## config.mk

```make
export PLATFORM = ihp-sg13g2
export DESIGN_NAME = telemetry_framer
export DESIGN_NICKNAME = d
export VERILOG_FILES = /design/src/rtl/telem_pkg.sv /design/src/rtl/crc8_step.sv /design/src/rtl/telemetry_framer.sv
export SDC_FILE = /design/constraint.sdc
export NUM_CORES = 1
export LEC_CHECK = 0
export ABC_AREA = 1
export BUFFER_PORTS_ARGS = -buffer_cell sg13g2_buf_2
export CAP_MARGIN = 30
export CORE_UTILIZATION = 54
export CTS_BUF_LIST = sg13g2_buf_8
export DETAILED_ROUTE_END_ITERATION = 10
export PLACE_DENSITY_LB_ADDON = 0.25
export RECOVER_POWER = 50
export SLEW_MARGIN = 10
export SYNTH_ARGS = -nofsm -noshare
export SYNTH_HDL_FRONTEND = slang
export SYNTH_SLANG_ARGS = --single-unit
```

## constraint.sdc

```tcl
create_clock -name clk_in_i -period 1.1 [get_ports clk_in_i]
set_clock_uncertainty 0.15 [all_clocks]
set_input_delay 0.165 -clock clk_in_i [delete_from_list [all_inputs] [get_ports clk_in_i]]
set_output_delay 0.165 -clock clk_in_i [all_outputs]
set_load 0.02 [all_outputs]
```

## src/rtl/telem_pkg.sv

```systemverilog
// Shared definitions for telemetry_framer: FSM encoding, frame layout,
// snapshot record and the frame byte selector.
package telem_pkg;

  // Framer FSM encoding.
  typedef enum logic [1:0] {
    ST_IDLE  = 2'd0,
    ST_LOAD  = 2'd1,
    ST_REQ   = 2'd2,
    ST_DRAIN = 2'd3
  } state_e;

  localparam int FRAME_LEN = 9;

  // Byte positions inside one frame.
  localparam logic [3:0] IDX_SYNC  = 4'd0;
  localparam logic [3:0] IDX_SEQ   = 4'd1;
  localparam logic [3:0] IDX_SP_H  = 4'd2;
  localparam logic [3:0] IDX_SP_L  = 4'd3;
  localparam logic [3:0] IDX_S_H   = 4'd4;
  localparam logic [3:0] IDX_S_L   = 4'd5;
  localparam logic [3:0] IDX_PID_H = 4'd6;
  localparam logic [3:0] IDX_PID_L = 4'd7;
  localparam logic [3:0] IDX_CHK   = 4'(FRAME_LEN - 1);

  // CRC-8 polynomial and the number of bytes it covers (SEQ..PID_L).
  localparam logic [7:0] CRC8_POLY  = 8'h07;
  localparam int         CRC_CYCLES = 7;

  // Values frozen for the lifetime of one frame.
  typedef struct packed {
    logic [7:0]  seq;
    logic [15:0] sp;
    logic [15:0] sens;
    logic [15:0] pid;
  } snap_t;

  // Byte 'idx' of a frame built from a snapshot and its check byte.
  function automatic logic [7:0] frame_byte(input logic [3:0] idx,
                                            input logic [7:0] sync,
                                            input snap_t      snap,
                                            input logic [7:0] chk);
    logic [7:0] b;
    case (idx)
      IDX_SYNC:  b = sync;
      IDX_SEQ:   b = snap.seq;
      IDX_SP_H:  b = snap.sp[15:8];
      IDX_SP_L:  b = snap.sp[7:0];
      IDX_S_H:   b = snap.sens[15:8];
      IDX_S_L:   b = snap.sens[7:0];
      IDX_PID_H: b = snap.pid[15:8];
      IDX_PID_L: b = snap.pid[7:0];
      default:   b = chk;
    endcase
    return b;
  endfunction

endpackage

```

## src/rtl/crc8_step.sv

```systemverilog
// crc8_step: one byte of CRC-8 (poly 0x07, MSB first, no reflection).
// Only present when TELEM_CRC8_EN is defined; the XOR build never uses it.
`ifdef TELEM_CRC8_EN
module crc8_step
  import telem_pkg::*;
(
  input  logic [7:0] crc_in,
  input  logic [7:0] byte_in,
  output logic [7:0] crc_out
);

  logic [7:0] crc_v;

  // Fold the byte into the register, then shift out eight bits.
  always_comb begin
    crc_v = crc_in ^ byte_in;
    for (int b = 0; b < 8; b++) begin
      if (crc_v[7]) crc_v = {crc_v[6:0], 1'b0} ^ CRC8_POLY;
      else          crc_v = {crc_v[6:0], 1'b0};
    end
    crc_out = crc_v;
  end

endmodule
`endif

```

## src/rtl/telemetry_framer.sv

```systemverilog
// telemetry_framer: every PERIOD_TICKS clk_en_i ticks, snapshot setpoint,
// sensor value and PID output and stream them as a 9-byte frame
// (SYNC, SEQ, SP_H, SP_L, S_H, S_L, PID_H, PID_L, CHK) to a UART.
// Build option TELEM_CRC8_EN: CHK is CRC-8/0x07 over bytes 1..7, computed
// one byte per cycle in a 7-cycle LOAD; otherwise CHK is their XOR and
// LOAD lasts one cycle.
// UART handshake: ser_send_o rises with ser_data_o valid and both hold
// until ser_busy_i is seen high; send then drops the next cycle and the
// next byte is offered only after ser_busy_i has returned low.
module telemetry_framer
  import telem_pkg::*;
#(
  parameter int         PERIOD_TICKS = 100,
  parameter logic [7:0] SYNC_BYTE    = 8'hA5
) (
  input  logic        clk_in_i,
  input  logic        reset_i,
  input  logic        clk_en_i,
  input  logic        enable_i,
  input  logic [15:0] sp_i,
  input  logic [15:0] sens_data_i,
  input  logic [15:0] pid_out_i,
  input  logic        ser_busy_i,
  output logic        ser_send_o,
  output logic [7:0]  ser_data_o,
  output logic [7:0]  frame_cnt_o,
  output logic        overrun_o,
  input  logic        overrun_clr_i
);

  localparam int                TICK_W   = $clog2(PERIOD_TICKS);
  localparam logic [TICK_W-1:0] TICK_MAX = TICK_W'(PERIOD_TICKS - 1);

  logic [TICK_W-1:0] tick_q, tick_d;
  logic              frame_req;

  state_e            state_q, state_d;
  logic [3:0]        idx_q, idx_d;
  snap_t             snap_q, snap_d;
  logic [7:0]        chk_q, chk_d;
  logic              ser_send_q, ser_send_d;
  logic [7:0]        ser_data_q, ser_data_d;
  logic [7:0]        frame_cnt_q, frame_cnt_d;
  logic              overrun_q, overrun_d;

`ifdef TELEM_CRC8_EN
  logic [2:0]        crc_cnt_q, crc_cnt_d;
  logic [7:0]        crc_byte;
  logic [7:0]        crc_next;

  // chk_q doubles as the running CRC while in LOAD; crc_cnt_q walks SEQ..PID_L.
  assign crc_byte = frame_byte({1'b0, crc_cnt_q} + IDX_SEQ, SYNC_BYTE, snap_q, chk_q);

  crc8_step u_crc8_step (
    .crc_in  (chk_q),
    .byte_in (crc_byte),
    .crc_out (crc_next)
  );
`else
  logic [7:0]        xor_chk;

  // XOR of SEQ..PID_L taken from the frozen snapshot.
  assign xor_chk = snap_q.seq ^ snap_q.sp[15:8] ^ snap_q.sp[7:0] ^
                   snap_q.sens[15:8] ^ snap_q.sens[7:0] ^
                   snap_q.pid[15:8] ^ snap_q.pid[7:0];
`endif

  // Free-running period counter; frame_req is the one-cycle wrap strobe.
  always_comb begin
    tick_d    = tick_q;
    frame_req = 1'b0;
    if (clk_en_i) begin
      if (tick_q == TICK_MAX) begin
        tick_d    = '0;
        frame_req = 1'b1;
      end else begin
        tick_d = tick_q + 1'b1;
      end
    end
  end

  // Sticky overrun: a period boundary outside IDLE sets it; set beats clear.
  always_comb begin
    overrun_d = overrun_q;
    if (overrun_clr_i) overrun_d = 1'b0;
    if (frame_req && (state_q != ST_IDLE)) overrun_d = 1'b1;
  end

  // Frame sequencing: snapshot on entry to LOAD, then one REQ/DRAIN pair per byte.
  always_comb begin
    state_d     = state_q;
    idx_d       = idx_q;
    snap_d      = snap_q;
    chk_d       = chk_q;
    ser_send_d  = ser_send_q;
    ser_data_d  = ser_data_q;
    frame_cnt_d = frame_cnt_q;
`ifdef TELEM_CRC8_EN
    crc_cnt_d   = crc_cnt_q;
`endif
    case (state_q)
      ST_IDLE: begin
        // A request with enable low is simply ignored.
        if (frame_req && enable_i) begin
          state_d = ST_LOAD;
          snap_d  = '{seq: frame_cnt_q, sp: sp_i, sens: sens_data_i, pid: pid_out_i};
          chk_d   = 8'h00;
`ifdef TELEM_CRC8_EN
          crc_cnt_d = 3'd0;
`endif
        end
      end
      ST_LOAD: begin
`ifdef TELEM_CRC8_EN
        chk_d     = crc_next;
        crc_cnt_d = crc_cnt_q + 3'd1;
        if (crc_cnt_q == 3'(CRC_CYCLES - 1)) begin
          state_d    = ST_REQ;
          idx_d      = IDX_SYNC;
          ser_send_d = 1'b1;
          ser_data_d = SYNC_BYTE;
        end
`else
        chk_d      = xor_chk;
        state_d    = ST_REQ;
        idx_d      = IDX_SYNC;
        ser_send_d = 1'b1;
        ser_data_d = SYNC_BYTE;
`endif
      end
      ST_REQ: begin
        // Hold the byte until the UART acknowledges by going busy.
        if (ser_busy_i) begin
          state_d    = ST_DRAIN;
          ser_send_d = 1'b0;
        end
      end
      ST_DRAIN: begin
        if (!ser_busy_i) begin
          if (idx_q == IDX_CHK) begin
            state_d     = ST_IDLE;
            frame_cnt_d = frame_cnt_q + 8'd1;
          end else begin
            state_d    = ST_REQ;
            idx_d      = idx_q + 4'd1;
            ser_send_d = 1'b1;
            ser_data_d = frame_byte(idx_q + 4'd1, SYNC_BYTE, snap_q, chk_q);
          end
        end
      end
      default: begin
        state_d    = ST_IDLE;
        ser_send_d = 1'b0;
      end
    endcase
  end

  // State register; reset drops any frame in flight and clears all outputs.
  always_ff @(posedge clk_in_i or negedge reset_i) begin
    if (!reset_i) begin
      tick_q      <= '0;
      state_q     <= ST_IDLE;
      idx_q       <= IDX_SYNC;
      snap_q      <= '0;
      chk_q       <= 8'h00;
      ser_send_q  <= 1'b0;
      ser_data_q  <= 8'h00;
      frame_cnt_q <= 8'h00;
      overrun_q   <= 1'b0;
`ifdef TELEM_CRC8_EN
      crc_cnt_q   <= 3'd0;
`endif
    end else begin
      tick_q      <= tick_d;
      state_q     <= state_d;
      idx_q       <= idx_d;
      snap_q      <= snap_d;
      chk_q       <= chk_d;
      ser_send_q  <= ser_send_d;
      ser_data_q  <= ser_data_d;
      frame_cnt_q <= frame_cnt_d;
      overrun_q   <= overrun_d;
`ifdef TELEM_CRC8_EN
      crc_cnt_q   <= crc_cnt_d;
`endif
    end
  end

  assign ser_send_o  = ser_send_q;
  assign ser_data_o  = ser_data_q;
  assign frame_cnt_o = frame_cnt_q;
  assign overrun_o   = overrun_q;

endmodule

```

## ihp-sg13g2_excerpts/config.mk

```make
# Some lines of ihp-sg13g2/config.mk
# A value set with ?= is a default, which the design's own settings replace.
export DONT_USE_CELLS += \
sg13g2_lgcp_1 \
sg13g2_sighold \
sg13g2_slgcp_1 \
sg13g2_dfrbp_2
export CORE_MARGIN ?= 17.5
export PLACE_DENSITY ?= 0.65
export MIN_ROUTING_LAYER    ?= Metal2
export MAX_ROUTING_LAYER    ?= Metal5
```

## ihp-sg13g2_excerpts/tech.lef

```lef
# Some lines of ihp-sg13g2/lef/sg13g2_tech.lef
LAYER Metal1
  TYPE ROUTING ;
  DIRECTION HORIZONTAL ;
  PITCH 0.42 ;
  WIDTH 0.16 ;
END Metal1
LAYER Metal2
  TYPE ROUTING ;
  DIRECTION VERTICAL ;
  PITCH 0.48 ;
  WIDTH 0.20 ;
END Metal2
LAYER Metal3
  TYPE ROUTING ;
  DIRECTION HORIZONTAL ;
  PITCH 0.42 ;
  WIDTH 0.20 ;
END Metal3
LAYER Metal4
  TYPE ROUTING ;
  DIRECTION VERTICAL ;
  PITCH 0.48 ;
  WIDTH 0.20 ;
END Metal4
LAYER Metal5
  TYPE ROUTING ;
  DIRECTION HORIZONTAL ;
  PITCH 0.42 ;
  WIDTH 0.20 ;
END Metal5
# Some lines of ihp-sg13g2/lef/sg13g2_stdcell.lef
SITE CoreSite
  CLASS CORE ;
  SIZE 0.48 BY 3.78 ;
END CoreSite
```

## ihp-sg13g2_excerpts/setRC.tcl

```tcl
# Some lines of ihp-sg13g2/setRC.tcl
# Resistance in kohm and capacitance in pF, per um of wire. Final timing uses extracted values instead.
set_layer_rc -layer Metal2 -resistance 2.53519E-03 -capacitance 1.69121E-04
set_layer_rc -layer Metal3 -resistance 1.54329E-03 -capacitance 1.82832E-04
set_layer_rc -layer Metal4 -resistance 6.31424E-04 -capacitance 1.66454E-04
set_layer_rc -layer Metal5 -resistance 6.84051E-04 -capacitance 8.57431E-05
set_wire_rc -signal -resistance 2.07259E-03 -capacitance 1.73072E-04
set_wire_rc -clock -resistance 2.48603E-03 -capacitance 1.44812E-04
```

## ihp-sg13g2_excerpts/cells.lib

```liberty
/* An excerpt, not the whole library; the values are those that the flow read. Cells: for some kinds
   of gate, the type with the most total area after synthesis of the first run. Some cells of the
   worst setup path after layout of the first run are included. Delay tables are given for some arcs
   of that path. Everything else is left out. */
/* ihp-sg13g2/lib/sg13g2_stdcell_typ_1p20V_25C.lib */
library (sg13g2_stdcell_typ_1p20V_25C) {
  delay_model : table_lookup;
  capacitive_load_unit (1,pf);
  leakage_power_unit : "1pW";
  time_unit : "1ns";
  voltage_unit : "1V";
  nom_temperature : 25;
  nom_voltage : 1.2;
  operating_conditions (sg13g2_stdcell_typ_1p20V_25C) {
    process : 1;
    temperature : 25;
    voltage : 1.2;
  }
  lu_table_template (TIMING_DELAY_7x7ds1) {
    variable_1 : input_net_transition;
    variable_2 : total_output_net_capacitance;
  }
  cell (sg13g2_dfrbpq_1) {
    area : 48.9888;
    cell_leakage_power : 510.516;
    pin (Q) {
      direction : "output";
      function : "IQ";
      max_capacitance : 0.3;
    }
    pin (CLK) {
      direction : "input";
      capacitance : 0.00276968;
      rise_capacitance : 0.00296935;
      fall_capacitance : 0.00253673;
    }
    pin (D) {
      direction : "input";
      capacitance : 0.00141962;
      rise_capacitance : 0.00140953;
      fall_capacitance : 0.00142972;
    }
    pin (RESET_B) {
      direction : "input";
      capacitance : 0.00508666;
      rise_capacitance : 0.00509659;
      fall_capacitance : 0.00507838;
    }
    ff (IQ,IQN) {
      clear : "RESET_B'";
      clocked_on : "CLK";
      next_state : "D";
    }
  }
  cell (sg13g2_dfrbpq_2) {
    area : 50.8032;
    pin (Q) {
      direction : "output";
      function : "IQ";
      max_capacitance : 0.6;
      timing () {
        related_pin : "CLK";
        timing_sense : non_unate;
        timing_type : rising_edge;
        cell_rise (TIMING_DELAY_7x7ds1) {
          index_1 ("0.0186, 0.0966, 0.174, 0.3294, 0.6408, 1.263, 2.5074");
          index_2 ("0.001, 0.0468, 0.078, 0.1296, 0.216, 0.36, 0.6");
          values ( \
            "0.167479, 0.239245, 0.282804, 0.354412, 0.474129, 0.673521, 1.006", \
            "0.205028, 0.276785, 0.320311, 0.392013, 0.511729, 0.711206, 1.04357", \
            "0.230715, 0.302456, 0.345941, 0.417511, 0.537241, 0.736556, 1.0695", \
            "0.269105, 0.340814, 0.384362, 0.455974, 0.575667, 0.774967, 1.10725", \
            "0.3243, 0.396061, 0.439583, 0.511148, 0.630938, 0.830225, 1.16242", \
            "0.400433, 0.47233, 0.515871, 0.587529, 0.707205, 0.906748, 1.23883", \
            "0.502744, 0.575123, 0.618683, 0.690349, 0.810033, 1.00941, 1.34157" \
          );
        }
      }
    }
    pin (CLK) {
      direction : "input";
      capacitance : 0.00277906;
      rise_capacitance : 0.00297907;
      fall_capacitance : 0.00254571;
    }
    pin (D) {
      direction : "input";
      capacitance : 0.00142328;
      rise_capacitance : 0.00141333;
      fall_capacitance : 0.00143324;
    }
    pin (RESET_B) {
      direction : "input";
      capacitance : 0.00513072;
      rise_capacitance : 0.00514108;
      fall_capacitance : 0.00512209;
    }
    ff (IQ,IQN) {
      clear : "RESET_B'";
      clocked_on : "CLK";
      next_state : "D";
    }
  }
  cell (sg13g2_nand2_1) {
    area : 7.2576;
    cell_leakage_power : 81.2456;
    pin (Y) {
      direction : "output";
      function : "!(A*B)";
      max_capacitance : 0.3;
      timing () {
        related_pin : "A";
        timing_sense : negative_unate;
        timing_type : combinational;
        cell_rise (TIMING_DELAY_7x7ds1) {
          index_1 ("0.0186, 0.0966, 0.174, 0.3294, 0.6408, 1.263, 2.5074");
          index_2 ("0.001, 0.0234, 0.039, 0.0648, 0.108, 0.18, 0.3");
          values ( \
            "0.022718, 0.0868603, 0.130096, 0.20142, 0.320847, 0.520133, 0.85146", \
            "0.0437056, 0.129513, 0.174291, 0.246105, 0.365471, 0.565524, 0.89649", \
            "0.0541793, 0.163308, 0.213434, 0.287968, 0.407899, 0.606988, 0.938816", \
            "0.0673349, 0.215685, 0.278617, 0.36541, 0.493274, 0.695091, 1.0268", \
            "0.0822709, 0.29173, 0.37664, 0.49014, 0.644312, 0.865312, 1.20561", \
            "0.0964593, 0.388683, 0.511224, 0.665425, 0.871485, 1.1448, 1.53076", \
            "0.10454, 0.507495, 0.681373, 0.905076, 1.19194, 1.56387, 2.05647" \
          );
        }
      }
    }
    pin (A) {
      direction : "input";
      capacitance : 0.00288593;
      rise_capacitance : 0.00292764;
      fall_capacitance : 0.00284422;
    }
    pin (B) {
      direction : "input";
      capacitance : 0.00297812;
      rise_capacitance : 0.00309603;
      fall_capacitance : 0.0028602;
    }
  }
  cell (sg13g2_nor2_1) {
    area : 7.2576;
    pin (Y) {
      direction : "output";
      function : "!(A+B)";
      max_capacitance : 0.3;
      timing () {
        related_pin : "B";
        timing_sense : negative_unate;
        timing_type : combinational;
        cell_fall (TIMING_DELAY_7x7ds1) {
          index_1 ("0.0186, 0.0966, 0.174, 0.3294, 0.6408, 1.263, 2.5074");
          index_2 ("0.001, 0.0234, 0.039, 0.0648, 0.108, 0.18, 0.3");
          values ( \
            "0.0219387, 0.0737406, 0.108211, 0.165142, 0.260506, 0.419373, 0.68405", \
            "0.0431965, 0.119781, 0.157191, 0.215366, 0.310773, 0.469518, 0.734276", \
            "0.0545436, 0.154157, 0.198188, 0.261703, 0.359724, 0.518755, 0.783124", \
            "0.0688692, 0.205559, 0.262306, 0.339533, 0.449556, 0.615191, 0.880689", \
            "0.0873237, 0.280785, 0.358076, 0.459941, 0.597672, 0.790102, 1.0737", \
            "0.10902, 0.384406, 0.495475, 0.63532, 0.822689, 1.06863, 1.40788", \
            "0.131103, 0.515321, 0.67762, 0.882984, 1.14255, 1.48329, 1.92656" \
          );
        }
      }
    }
    pin (A) {
      direction : "input";
      capacitance : 0.00304068;
      rise_capacitance : 0.00301218;
      fall_capacitance : 0.00306918;
    }
    pin (B) {
      direction : "input";
      capacitance : 0.00291906;
      rise_capacitance : 0.00299277;
      fall_capacitance : 0.00284534;
    }
  }
  cell (sg13g2_o21ai_1) {
    area : 9.072;
    cell_leakage_power : 126.64;
    pin (Y) {
      direction : "output";
      function : "!((A1+A2)*B1)";
      max_capacitance : 0.3;
    }
    pin (A1) {
      direction : "input";
      capacitance : 0.00337155;
      rise_capacitance : 0.00346418;
      fall_capacitance : 0.00327892;
    }
    pin (A2) {
      direction : "input";
      capacitance : 0.0033406;
      rise_capacitance : 0.00352754;
      fall_capacitance : 0.00315366;
    }
    pin (B1) {
      direction : "input";
      capacitance : 0.00320963;
      rise_capacitance : 0.00329962;
      fall_capacitance : 0.00311964;
    }
  }
  cell (sg13g2_xnor2_1) {
    area : 14.5152;
    cell_leakage_power : 194.767;
    pin (Y) {
      direction : "output";
      function : "!(A^B)";
      max_capacitance : 0.3;
    }
    pin (A) {
      direction : "input";
      capacitance : 0.00562179;
      rise_capacitance : 0.00565498;
      fall_capacitance : 0.0055886;
    }
    pin (B) {
      direction : "input";
      capacitance : 0.00508831;
      rise_capacitance : 0.00510961;
      fall_capacitance : 0.00506701;
    }
  }
}
```

Use of the excerpt's cells after synthesis of the first run:

Instances and area
* dfrbpq_1: count 95, area of all instances 4653.9 µm²
* nand2_1: count 181, area of all instances 1313.6 µm²
* xnor2_1: count 49, area of all instances 711.2 µm²
* o21ai_1: count 69, area of all instances 626.0 µm²
* nor2_1: count 33, area of all instances 239.5 µm²
* types not in the excerpt (22): count 222, area of all instances 1890.5 µm²
* all cells: count 649, area of all instances 9434.8 µm²

Worst setup path after layout of the first run, arc by arc:

Loads are pin plus wire capacitance. Wire resistance can move a delay away from a plain table lookup.

* kind: reg2reg
* clock arrival at the launching flip-flop: 0.2306 ns

Arc by arc
* dfrbpq_2: arc CLK -> Q, edge in and out rise -> rise, input wire delay 0.0000 ns, input slew 0.0331 ns, output load 0.0326 pF, arc delay 0.2238 ns, output arrival 0.4544 ns
* buf_8: arc A -> X, edge in and out rise -> rise, input wire delay 0.0002 ns, input slew 0.0769 ns, output load 0.0193 pF, arc delay 0.0913 ns, output arrival 0.5459 ns
* nand4_1: arc C -> Y, edge in and out rise -> fall, input wire delay 0.0001 ns, input slew 0.0255 ns, output load 0.0147 pF, arc delay 0.1906 ns, output arrival 0.7366 ns
* buf_1: arc A -> X, edge in and out fall -> fall, input wire delay 0.0004 ns, input slew 0.1900 ns, output load 0.0036 pF, arc delay 0.1149 ns, output arrival 0.8519 ns
* buf_2: arc A -> X, edge in and out fall -> fall, input wire delay 0.0000 ns, input slew 0.0276 ns, output load 0.0124 pF, arc delay 0.0806 ns, output arrival 0.9325 ns
* nor2b_1: arc A -> Y, edge in and out fall -> rise, input wire delay 0.0001 ns, input slew 0.0314 ns, output load 0.0053 pF, arc delay 0.0651 ns, output arrival 0.9977 ns
* nor2_1: arc B -> Y, edge in and out rise -> fall, input wire delay 0.0001 ns, input slew 0.0624 ns, output load 0.0050 pF, arc delay 0.0456 ns, output arrival 1.0434 ns
* nand2_1: arc A -> Y, edge in and out fall -> rise, input wire delay 0.0000 ns, input slew 0.0318 ns, output load 0.0064 pF, arc delay 0.0425 ns, output arrival 1.0860 ns
* nor2_1: arc B -> Y, edge in and out rise -> fall, input wire delay 0.0001 ns, input slew 0.0494 ns, output load 0.0041 pF, arc delay 0.0388 ns, output arrival 1.1249 ns
* nand2_1: arc A -> Y, edge in and out fall -> rise, input wire delay 0.0000 ns, input slew 0.0302 ns, output load 0.0073 pF, arc delay 0.0447 ns, output arrival 1.1696 ns
* nand2_1: arc A -> Y, edge in and out rise -> fall, input wire delay 0.0001 ns, input slew 0.0470 ns, output load 0.0044 pF, arc delay 0.0540 ns, output arrival 1.2236 ns
* nand2_1: arc A -> Y, edge in and out fall -> rise, input wire delay 0.0000 ns, input slew 0.0412 ns, output load 0.0026 pF, arc delay 0.0337 ns, output arrival 1.2573 ns

* arrival: 1.2574 ns
* data required time: 1.0604 ns
* setup slack: -0.1970 ns

==> results of run 1 <==
[registers in the layout (all words and copies together), names as in the netlist]
| signal | count |
|---|---|
| state_q | 2 |
| frame_cnt_o | 8 |
| idx_q | 4 |
| tick_q | 7 |
| snap_q | 56 |
| overrun_o | 1 |
| ser_data_o | 8 |
| ser_send_o | 1 |
| chk_q | 8 |
[metrics by stage]
| step | power [mW] | util [%] | area, um2 | instances |
|---|---|---|---|---|
| 6_report | 9.91 | 74.2 | 12500 | 925 |
| 5_1_grt | 10.3 | 74.2 | 12500 | 925 |
| 4_1_cts | 9.76 | 73.7 | 12500 | 919 |
| 3_5_place_dp | 7.38 | 64.7 | 10900 | 827 |
| 3_3_place_gp | 7.32 | 64.7 | 10900 | 827 |
| 2_1_floorplan | 6.59 | - | 9530 | 649 |
[placed cells by master (no fill, tap or decap), types with 8 or more instances in the layout]
| master | instances |
|---|---|
| sg13g2_a21oi_1 | 8 |
| sg13g2_buf_1 | 103 |
| sg13g2_buf_2 | 85 |
| sg13g2_buf_4 | 16 |
| sg13g2_buf_8 | 29 |
| sg13g2_dfrbpq_1 | 89 |
| sg13g2_dlygate4sd3_1 | 49 |
| sg13g2_inv_1 | 112 |
| sg13g2_nand2_1 | 171 |
| sg13g2_nand2_2 | 13 |
| sg13g2_nand3_1 | 32 |
| sg13g2_nor2_1 | 22 |
| sg13g2_nor2_2 | 12 |
| sg13g2_nor2b_1 | 11 |
| sg13g2_o21ai_1 | 69 |
| sg13g2_xnor2_1 | 49 |
[power groups by stage]
| stage | logic (mW) | clock network, mW | registers, mW |
|---|---|---|---|
| finish | 2.19 | 2.10 | 5.61 |
| global route | 2.39 | 2.23 | 5.65 |
| CTS | 2.03 | 2.12 | 5.60 |
| detailed placement | 1.74 | 0 | 5.64 |
| global placement | 1.69 | 0 | 5.63 |
| floorplan | 0.891 | 0 | 5.70 |
[what timing repair did]
item | CTS | global route
setup endpoints to repair | 88 | 90
hold buffers | 49 | 0
setup buffers | 12 | 7
hold endpoints to repair | 49 | 0
pin swaps | 22 | 16
gates resized for setup | 39 | 23
[cell type report]
type | count | area, um2 | area share, %
sequential | 95 | 4660 | 37.2
multi-input combinational | 425 | 3930 | 31.4
timing repair buffer | 265 | 2830 | 22.6
inverter | 108 | 622 | 4.96
clock buffer | 17 | 401 | 3.20
clock inverter | 15 | 81.6 | 0.651
[path summary, 6_finish.rpt]
path	start	end	slack, ns	depth (start not counted)
min reg2reg	chk_q[2]$_DFFE_PN0P_	chk_q[2]$_DFFE_PN0P_	0.14	2
max reg2reg	idx_q[2]$_DFFE_PN0P_	ser_data_o[6]$_DFFE_PN0P_	-0.20	11
min in group asynchronous	reset_i	snap_q[52]$_DFFE_PN0P_	0.16	1
max	idx_q[2]$_DFFE_PN0P_	ser_data_o[6]$_DFFE_PN0P_	-0.20	11
max in group asynchronous	reset_i	chk_q[0]$_DFFE_PN0P_	0.12	3
min	clk_en_i	tick_q[0]$_DFFE_PN0P_	0.04	3
[kinds of logic after synthesis]
kind of cell / share of synthesized area [%]
buffers and inverters: 10.4
XOR/XNOR: 7.69
flip-flops: 49.3
AND/OR/NAND/NOR: 24.8
AO/OA/AOI/OAI: 7.77
[routing by layer]
metal   up-vias  wire (um)  track usage, %
Metal1     2625          -               -
Metal5        -          0               0
Metal4        0       1440           0.538
Metal2     2299      11100            27.0
Metal3      214       8360            14.3
[worst reg2reg max path: stages (launching register included)]
cell and delay [ns]:
sg13g2_dfrbpq_2 0.22, sg13g2_buf_8 0.09, sg13g2_nand4_1 0.19, sg13g2_buf_1 0.12
sg13g2_buf_2 0.08, sg13g2_nor2b_1 0.07, sg13g2_nor2_1 0.05, sg13g2_nand2_1 0.04
sg13g2_nor2_1 0.04, sg13g2_nand2_1 0.04, sg13g2_nand2_1 0.05, sg13g2_nand2_1 0.03
==> qor.tcl, run 1 <==
set qor(run_status) {complete, but fails checks}
set qor(violations) {max-fanout violations, negative setup slack}
set qor(vdd.ir_drop.worst_uv) 40500
set qor(root_buffer) {sg13g2_buf_8}
set qor(post_synth_top_area_cell) {sg13g2_dfrbpq_1}
set qor(finalHoldWorstSlack_ns) 0.0374
set qor(worst_path_largest_cell_delay_ns) 0.22
set qor(num-fill-cells) 761
set qor(wire_length_of_the_first_global_routing_pass_um) 32500
set qor(drv_fanout) 1
set qor(postRouteAntennaNets) 0
set qor(worstMarginPinSlew_ns) 0.264
set qor(crit_path_max_fanout) 6
set qor(die_width_um) 167
set qor(yosysTopAreaCellShare_pct) 49.3
set qor(clock_path_buffers) 2
set qor(num-nets-final) 966
set qor(max_slew_margin_pct) 89.5
set qor(clk_latency_ns) 0.23
set qor(p_leak_nw) 366
set qor(n_antenna_cell) 0
set qor(internal_power_mw) 7.59
set qor(timing.critical_path.from_type) {flip-flop}
set qor(vias_per_cell) 5.55
set qor(drt_pass1_iterations) 5
set qor(synth.area.top_cells) {sg13g2_dfrbpq_1 49%, sg13g2_nand2_1 14%, sg13g2_xnor2_1 7.5%}
set qor(worst_ep_arrival_time_ns) 1.26
set qor(synth.yosys.warnings) 1
set qor(fmax_mhz) 771
set qor(worst-setup-path-type) {reg -> reg}
set qor(switching_share_pct) 23.4
set qor(core_um2) 16900
set qor(critical_path.most_common_cell) {sg13g2_nand2_1}
set qor(clock_tree.htree_level_count) 4
set qor(finalSetupTns_ns) -11.22
set qor(drt_iter0_drc) 335
set qor(detailedPlacementHpwl_um) 15600
set qor(die_area_um2) 27900
set qor(synth.cell_area_um2) 9430
set qor(numPortBuffers) 71
set qor(cts_buffer_count) 17
set qor(setup_slack_ns) -0.197
set qor(critical_path.n_buffers_inverters) 3
set qor(clock_power_share_pct) 21.2
set qor(netlist-cell-type-count) 27
set qor(drt_wl_total_um) 20900
set qor(cpMaxStageDelayCell) {sg13g2_dfrbpq_2}
set qor(worst_setup_hold_path_clk_slew_ns) 0.03
set qor(rsz0062_at_grt) {true}
set qor(yosys_register_bits) 95
set qor(cellPowerDensity_nw_per_um2) 790
set qor(grt-ovfl-total) 0
set qor(layout_worst_path_cycle_share_pct) 118
set qor(yosysSeqAreaShare_pct) 49.3
set qor(tritoncts) {done}
set qor(final_layout_size_suffix_gt1_share_pct) 20.0
set qor(number_of_well_taps) 0
set qor(io_pins) 72
set qor(crit_path_end_kind) {flip-flop}
set qor(wl_per_cell_um) 22.6
set qor(netlist_top_cells_count) {181 x sg13g2_nand2_1, 104 x sg13g2_inv_1, 95 x sg13g2_dfrbpq_1, 69 x sg13g2_o21ai_1, 49 x sg13g2_xnor2_1}
set qor(hold_viol) 0
set qor(chipHeight_um) 167
set qor(p_sw_mw) 2.32
set qor(postSynth.topFlopCell) {sg13g2_dfrbpq_1}
set qor(first_global_vias) 5057
set qor(synth_fp_nets) 703
set qor(initial_antenna_violation_count) 0
set qor(flow.area_growth_from_synthesis_pct) 32.9
set qor(report.final.slew_viol_count) 0
set qor(dr_total_vias) 5138
set qor(postSynthAreaPerCell_um2) 14.5
set qor(sequentialPowerShare_pct) 56.6
set qor(globalplace.congestion) 0.509
set qor(critPathRequiredTime_ns) 1.06
set qor(post_synth_inst_count) 649
set qor(floorplan.initialDensity_pct) 55.8
set qor(grt_max_degree) 17
set qor(drc_errors) 0
set qor(maxCapViolCount) 0
set qor(tritoncts_num_sinks) 95
set qor(setup-violations-final) 84
set qor(post-synth-top-count-cell) {sg13g2_nand2_1}
set qor(power_frac_comb_pct) 22.1
set qor(cell_family_with_most_cp_delay) {simple AND/OR/NAND/NOR gates}
set qor(placement_row_count) 34
set qor(gr-usage-all-layers_pct) 10.1
set qor(period_minus_slack_ns) 1.30
set qor(dpl_worst_slack_ns) -0.202
set qor(holdCritPathClass) {in -> reg}
set qor(timing.critical_path.cells) {buf_8 -> nand4_1 -> buf_1 -> buf_2 -> nor2b_1 -> nor2_1 -> nand2_1 -> nor2_1 -> nand2_1 -> nand2_1 -> nand2_1}
Power figures use the tool's default switching activity.
==> run 2, diff against run 1 <==
CORE_UTILIZATION = 48   (was 54)
TNS_END_PERCENT = 30   (was not set)
==> run 2 against run 1 <==
Against the previous run:
- fmax fell by 5.9%
- global-route usage fell by 0.65 points
- utilization fell by 6.6 points
- cell count rose by 0.65%
- cell area rose by 2.5%
- the flow still finishes with violations (max-fanout violations, negative setup slack)
- critical path type unchanged
- clock power barely moved
- sequential share of layout area fell by 0.96 points
==> qor.tcl, run 2 (synthesis results as in run 1) <==
set qor(run_status) {complete, but fails checks}
set qor(violations) {max-fanout violations, negative setup slack}
set qor(critical_path.n_buffers_inverters) 5
set qor(drv_fanout) 1
set qor(clock_tree.htree_level_count) 4
set qor(critPathRequiredTime_ns) 1.05
set qor(finalHoldWorstSlack_ns) 0.0615
set qor(clock_path_buffers) 2
set qor(grt_max_degree) 17
set qor(dr_total_vias) 5054
set qor(whs_endpoint) {state_q[0]$_DFFE_PN0P_}
set qor(rr_startpoint) {tick_q[5]$_DFFE_PN0P_}
set qor(most-common-layout-cells) {170 x sg13g2_nand2_1, 115 x sg13g2_inv_1, 109 x sg13g2_buf_1}
set qor(grt-ovfl-total) 0
set qor(tritoncts) {done}
set qor(worstMarginPinSlew_ns) 0.272
set qor(drt_iter0_drc) 273
set qor(maxCapViolCount) 0
set qor(rsz0062_at_grt) {true}
set qor(setup.reg_to_reg.worst_slack_ns) -0.28
set qor(vdd.ir_drop.worst_uv) 11300
set qor(io_pins) 72
set qor(wl_on_metal2_um) 11400
set qor(worst_r2r_endpoint) {snap_q[3]$_DFFE_PN0P_}
set qor(die_area_um2) 30700
set qor(layout_worst_path_cycle_share_pct) 125
set qor(flip_flop_count_of_the_largest_register_after_layout) 56
set qor(drc_errors) 0
set qor(placement_row_count) 36
set qor(initial_antenna_violation_count) 0
set qor(globalplace.congestion) 0.516
set qor(worst_ep_arrival_time_ns) 1.33
set qor(p_leak_nw) 478
set qor(die_width_um) 175
set qor(wl_per_cell_um) 23.0
set qor(holdCritPathClass) {in -> reg}
set qor(dpl_worst_slack_ns) -0.228
set qor(hold_viol) 0
set qor(floorplan.initialDensity_pct) 49.6
set qor(metal3WireLength_um) 8670
set qor(gr-usage-all-layers_pct) 9.41
set qor(fmax_mhz) 726
set qor(final_common_cell) {sg13g2_nand2_1}
set qor(chipHeight_um) 175
set qor(wire_length_of_the_first_global_routing_pass_um) 32700
set qor(numPortBuffers) 71
set qor(detailedPlacementHpwl_um) 16500
set qor(min-delay-start) {ser_busy_i}
set qor(num-nets-final) 972
set qor(postRouteAntennaNets) 0
set qor(worst_setup_hold_path_clk_slew_ns) 0.03
set qor(worst_path_largest_cell_delay_ns) 0.19
set qor(report.final.slew_viol_count) 0
set qor(flow.area_growth_from_synthesis_pct) 36.2
set qor(num-fill-cells) 938
set qor(n_antenna_cell) 0
set qor(drt_pass1_iterations) 5
set qor(finalPower_mw) 9.71
set qor(crit_path_max_fanout) 8
set qor(core_um2) 19000
set qor(period_minus_slack_ns) 1.38
set qor(cellPowerDensity_nw_per_um2) 756
set qor(root_buffer) {sg13g2_buf_8}
set qor(first_global_vias) 5029
set qor(setup_slack_ns) -0.278
set qor(cell_family_with_most_cp_delay) {buffers and inverters}
set qor(final_layout_size_suffix_gt1_share_pct) 17.6
set qor(setup-violations-final) 93
set qor(max_slew_margin_pct) 89.2
set qor(reg2regPathDepth) 10
set qor(clk_latency_ns) 0.24
set qor(tritoncts_num_sinks) 95
set qor(drt_wl_total_um) 21400
set qor(timing.critical_path.from_type) {flip-flop}
set qor(timing.critical_path.cells) {inv_2 -> nor2_2 -> nand3_1 -> nor4_2 -> nand3_1 -> buf_4 -> buf_16 -> buf_16 -> buf_4 -> o21ai_1}
set qor(cts_buffer_count) 17
set qor(hold_depth) 4
set qor(worst-setup-path-type) {reg -> reg}
set qor(metal4WireLength_um) 1220
set qor(registers.top_by_ff_count) {snap_q}
set qor(crit_path_end_kind) {flip-flop}
set qor(cpMaxStageDelayCell) {sg13g2_dfrbpq_2}
set qor(vias_per_cell) 5.43
set qor(number_of_well_taps) 0
==> run 2: per-stage QoR <==
stage          utilization, %  setup TNS, ns  instances  instance area, um2
2_1_floorplan               -          -5.91        649                9510
3_3_place_gp             57.3          -9.60        839               10900
3_5_place_dp             57.4         -11.89        840               10900
4_1_cts                  65.0         -11.01        928               12400
5_1_grt                  67.6         -25.20        931               12800
6_report                 67.6         -15.83        931               12800
==> run 2: worst max path at each step <==
stage / from / endpoint / slack, ns / cells past startpoint
floorplan: frame_cnt_o[1]$_DFFE_PN0P_ / frame_cnt_o[7]$_DFFE_PN0P_ / -0.11 / 5
global placement: idx_q[2]$_DFFE_PN0P_ / ser_data_o[3]$_DFFE_PN0P_ / -0.19 / 9
detailed placement: clk_en_i / snap_q[19]$_DFFE_PN0P_ / -0.23 / 7
CTS: tick_q[5]$_DFFE_PN0P_ / snap_q[35]$_DFFE_PN0P_ / -0.20 / 9
global route: tick_q[5]$_DFFE_PN0P_ / snap_q[15]$_DFFE_PN0P_ / -0.36 / 10
finish: tick_q[5]$_DFFE_PN0P_ / snap_q[3]$_DFFE_PN0P_ / -0.28 / 10
==> run 2: what timing repair did <==
action / in CTS / in global routing
gates resized for setup: 30 / 50
pin swaps: 10 / 10
setup buffers: 7 / 2
endpoints found under the setup margin: 87 / 89
hold endpoints to repair: 49 / 1
hold buffers: 49 / 1
==> run 2: tightest hold or removal path, cell delays in order <==
cell,delay [ns]
sg13g2_buf_2,0.06
sg13g2_buf_1,0.09
sg13g2_inv_1,0.04
sg13g2_o21ai_1,0.06
==> run 2: cell type report <==
| cell class | instances | area (um2) | share of cell area (%) |
|---|---|---|---|
| repair buffers | 271 | 3220 | 25.1 |
| multi-input cells | 425 | 3870 | 30.1 |
| flip-flops and latches | 95 | 4660 | 36.3 |
| inverters | 108 | 613 | 4.77 |
| clock inverters | 15 | 81.6 | 0.636 |
| clock buffers | 17 | 401 | 3.12 |
==> run 2: per-layer routing <==
layer / GRT usage (%) / vias to the layer above / share of wire [%]
Metal3: 14.2 / 168 / 41
Metal2: 23.9 / 2240 / 53
Metal1: - / 2640 / -
Metal5: 0 / - / 0.28
Metal4: 0.708 / 6 / 5.7
==> run 2: power breakdown <==
part	switching [mW]	total (mW)	internal, mW
combinational	1.10	2.06	0.961
clock	0.922	2.09	1.17
sequential	0.198	5.56	5.37
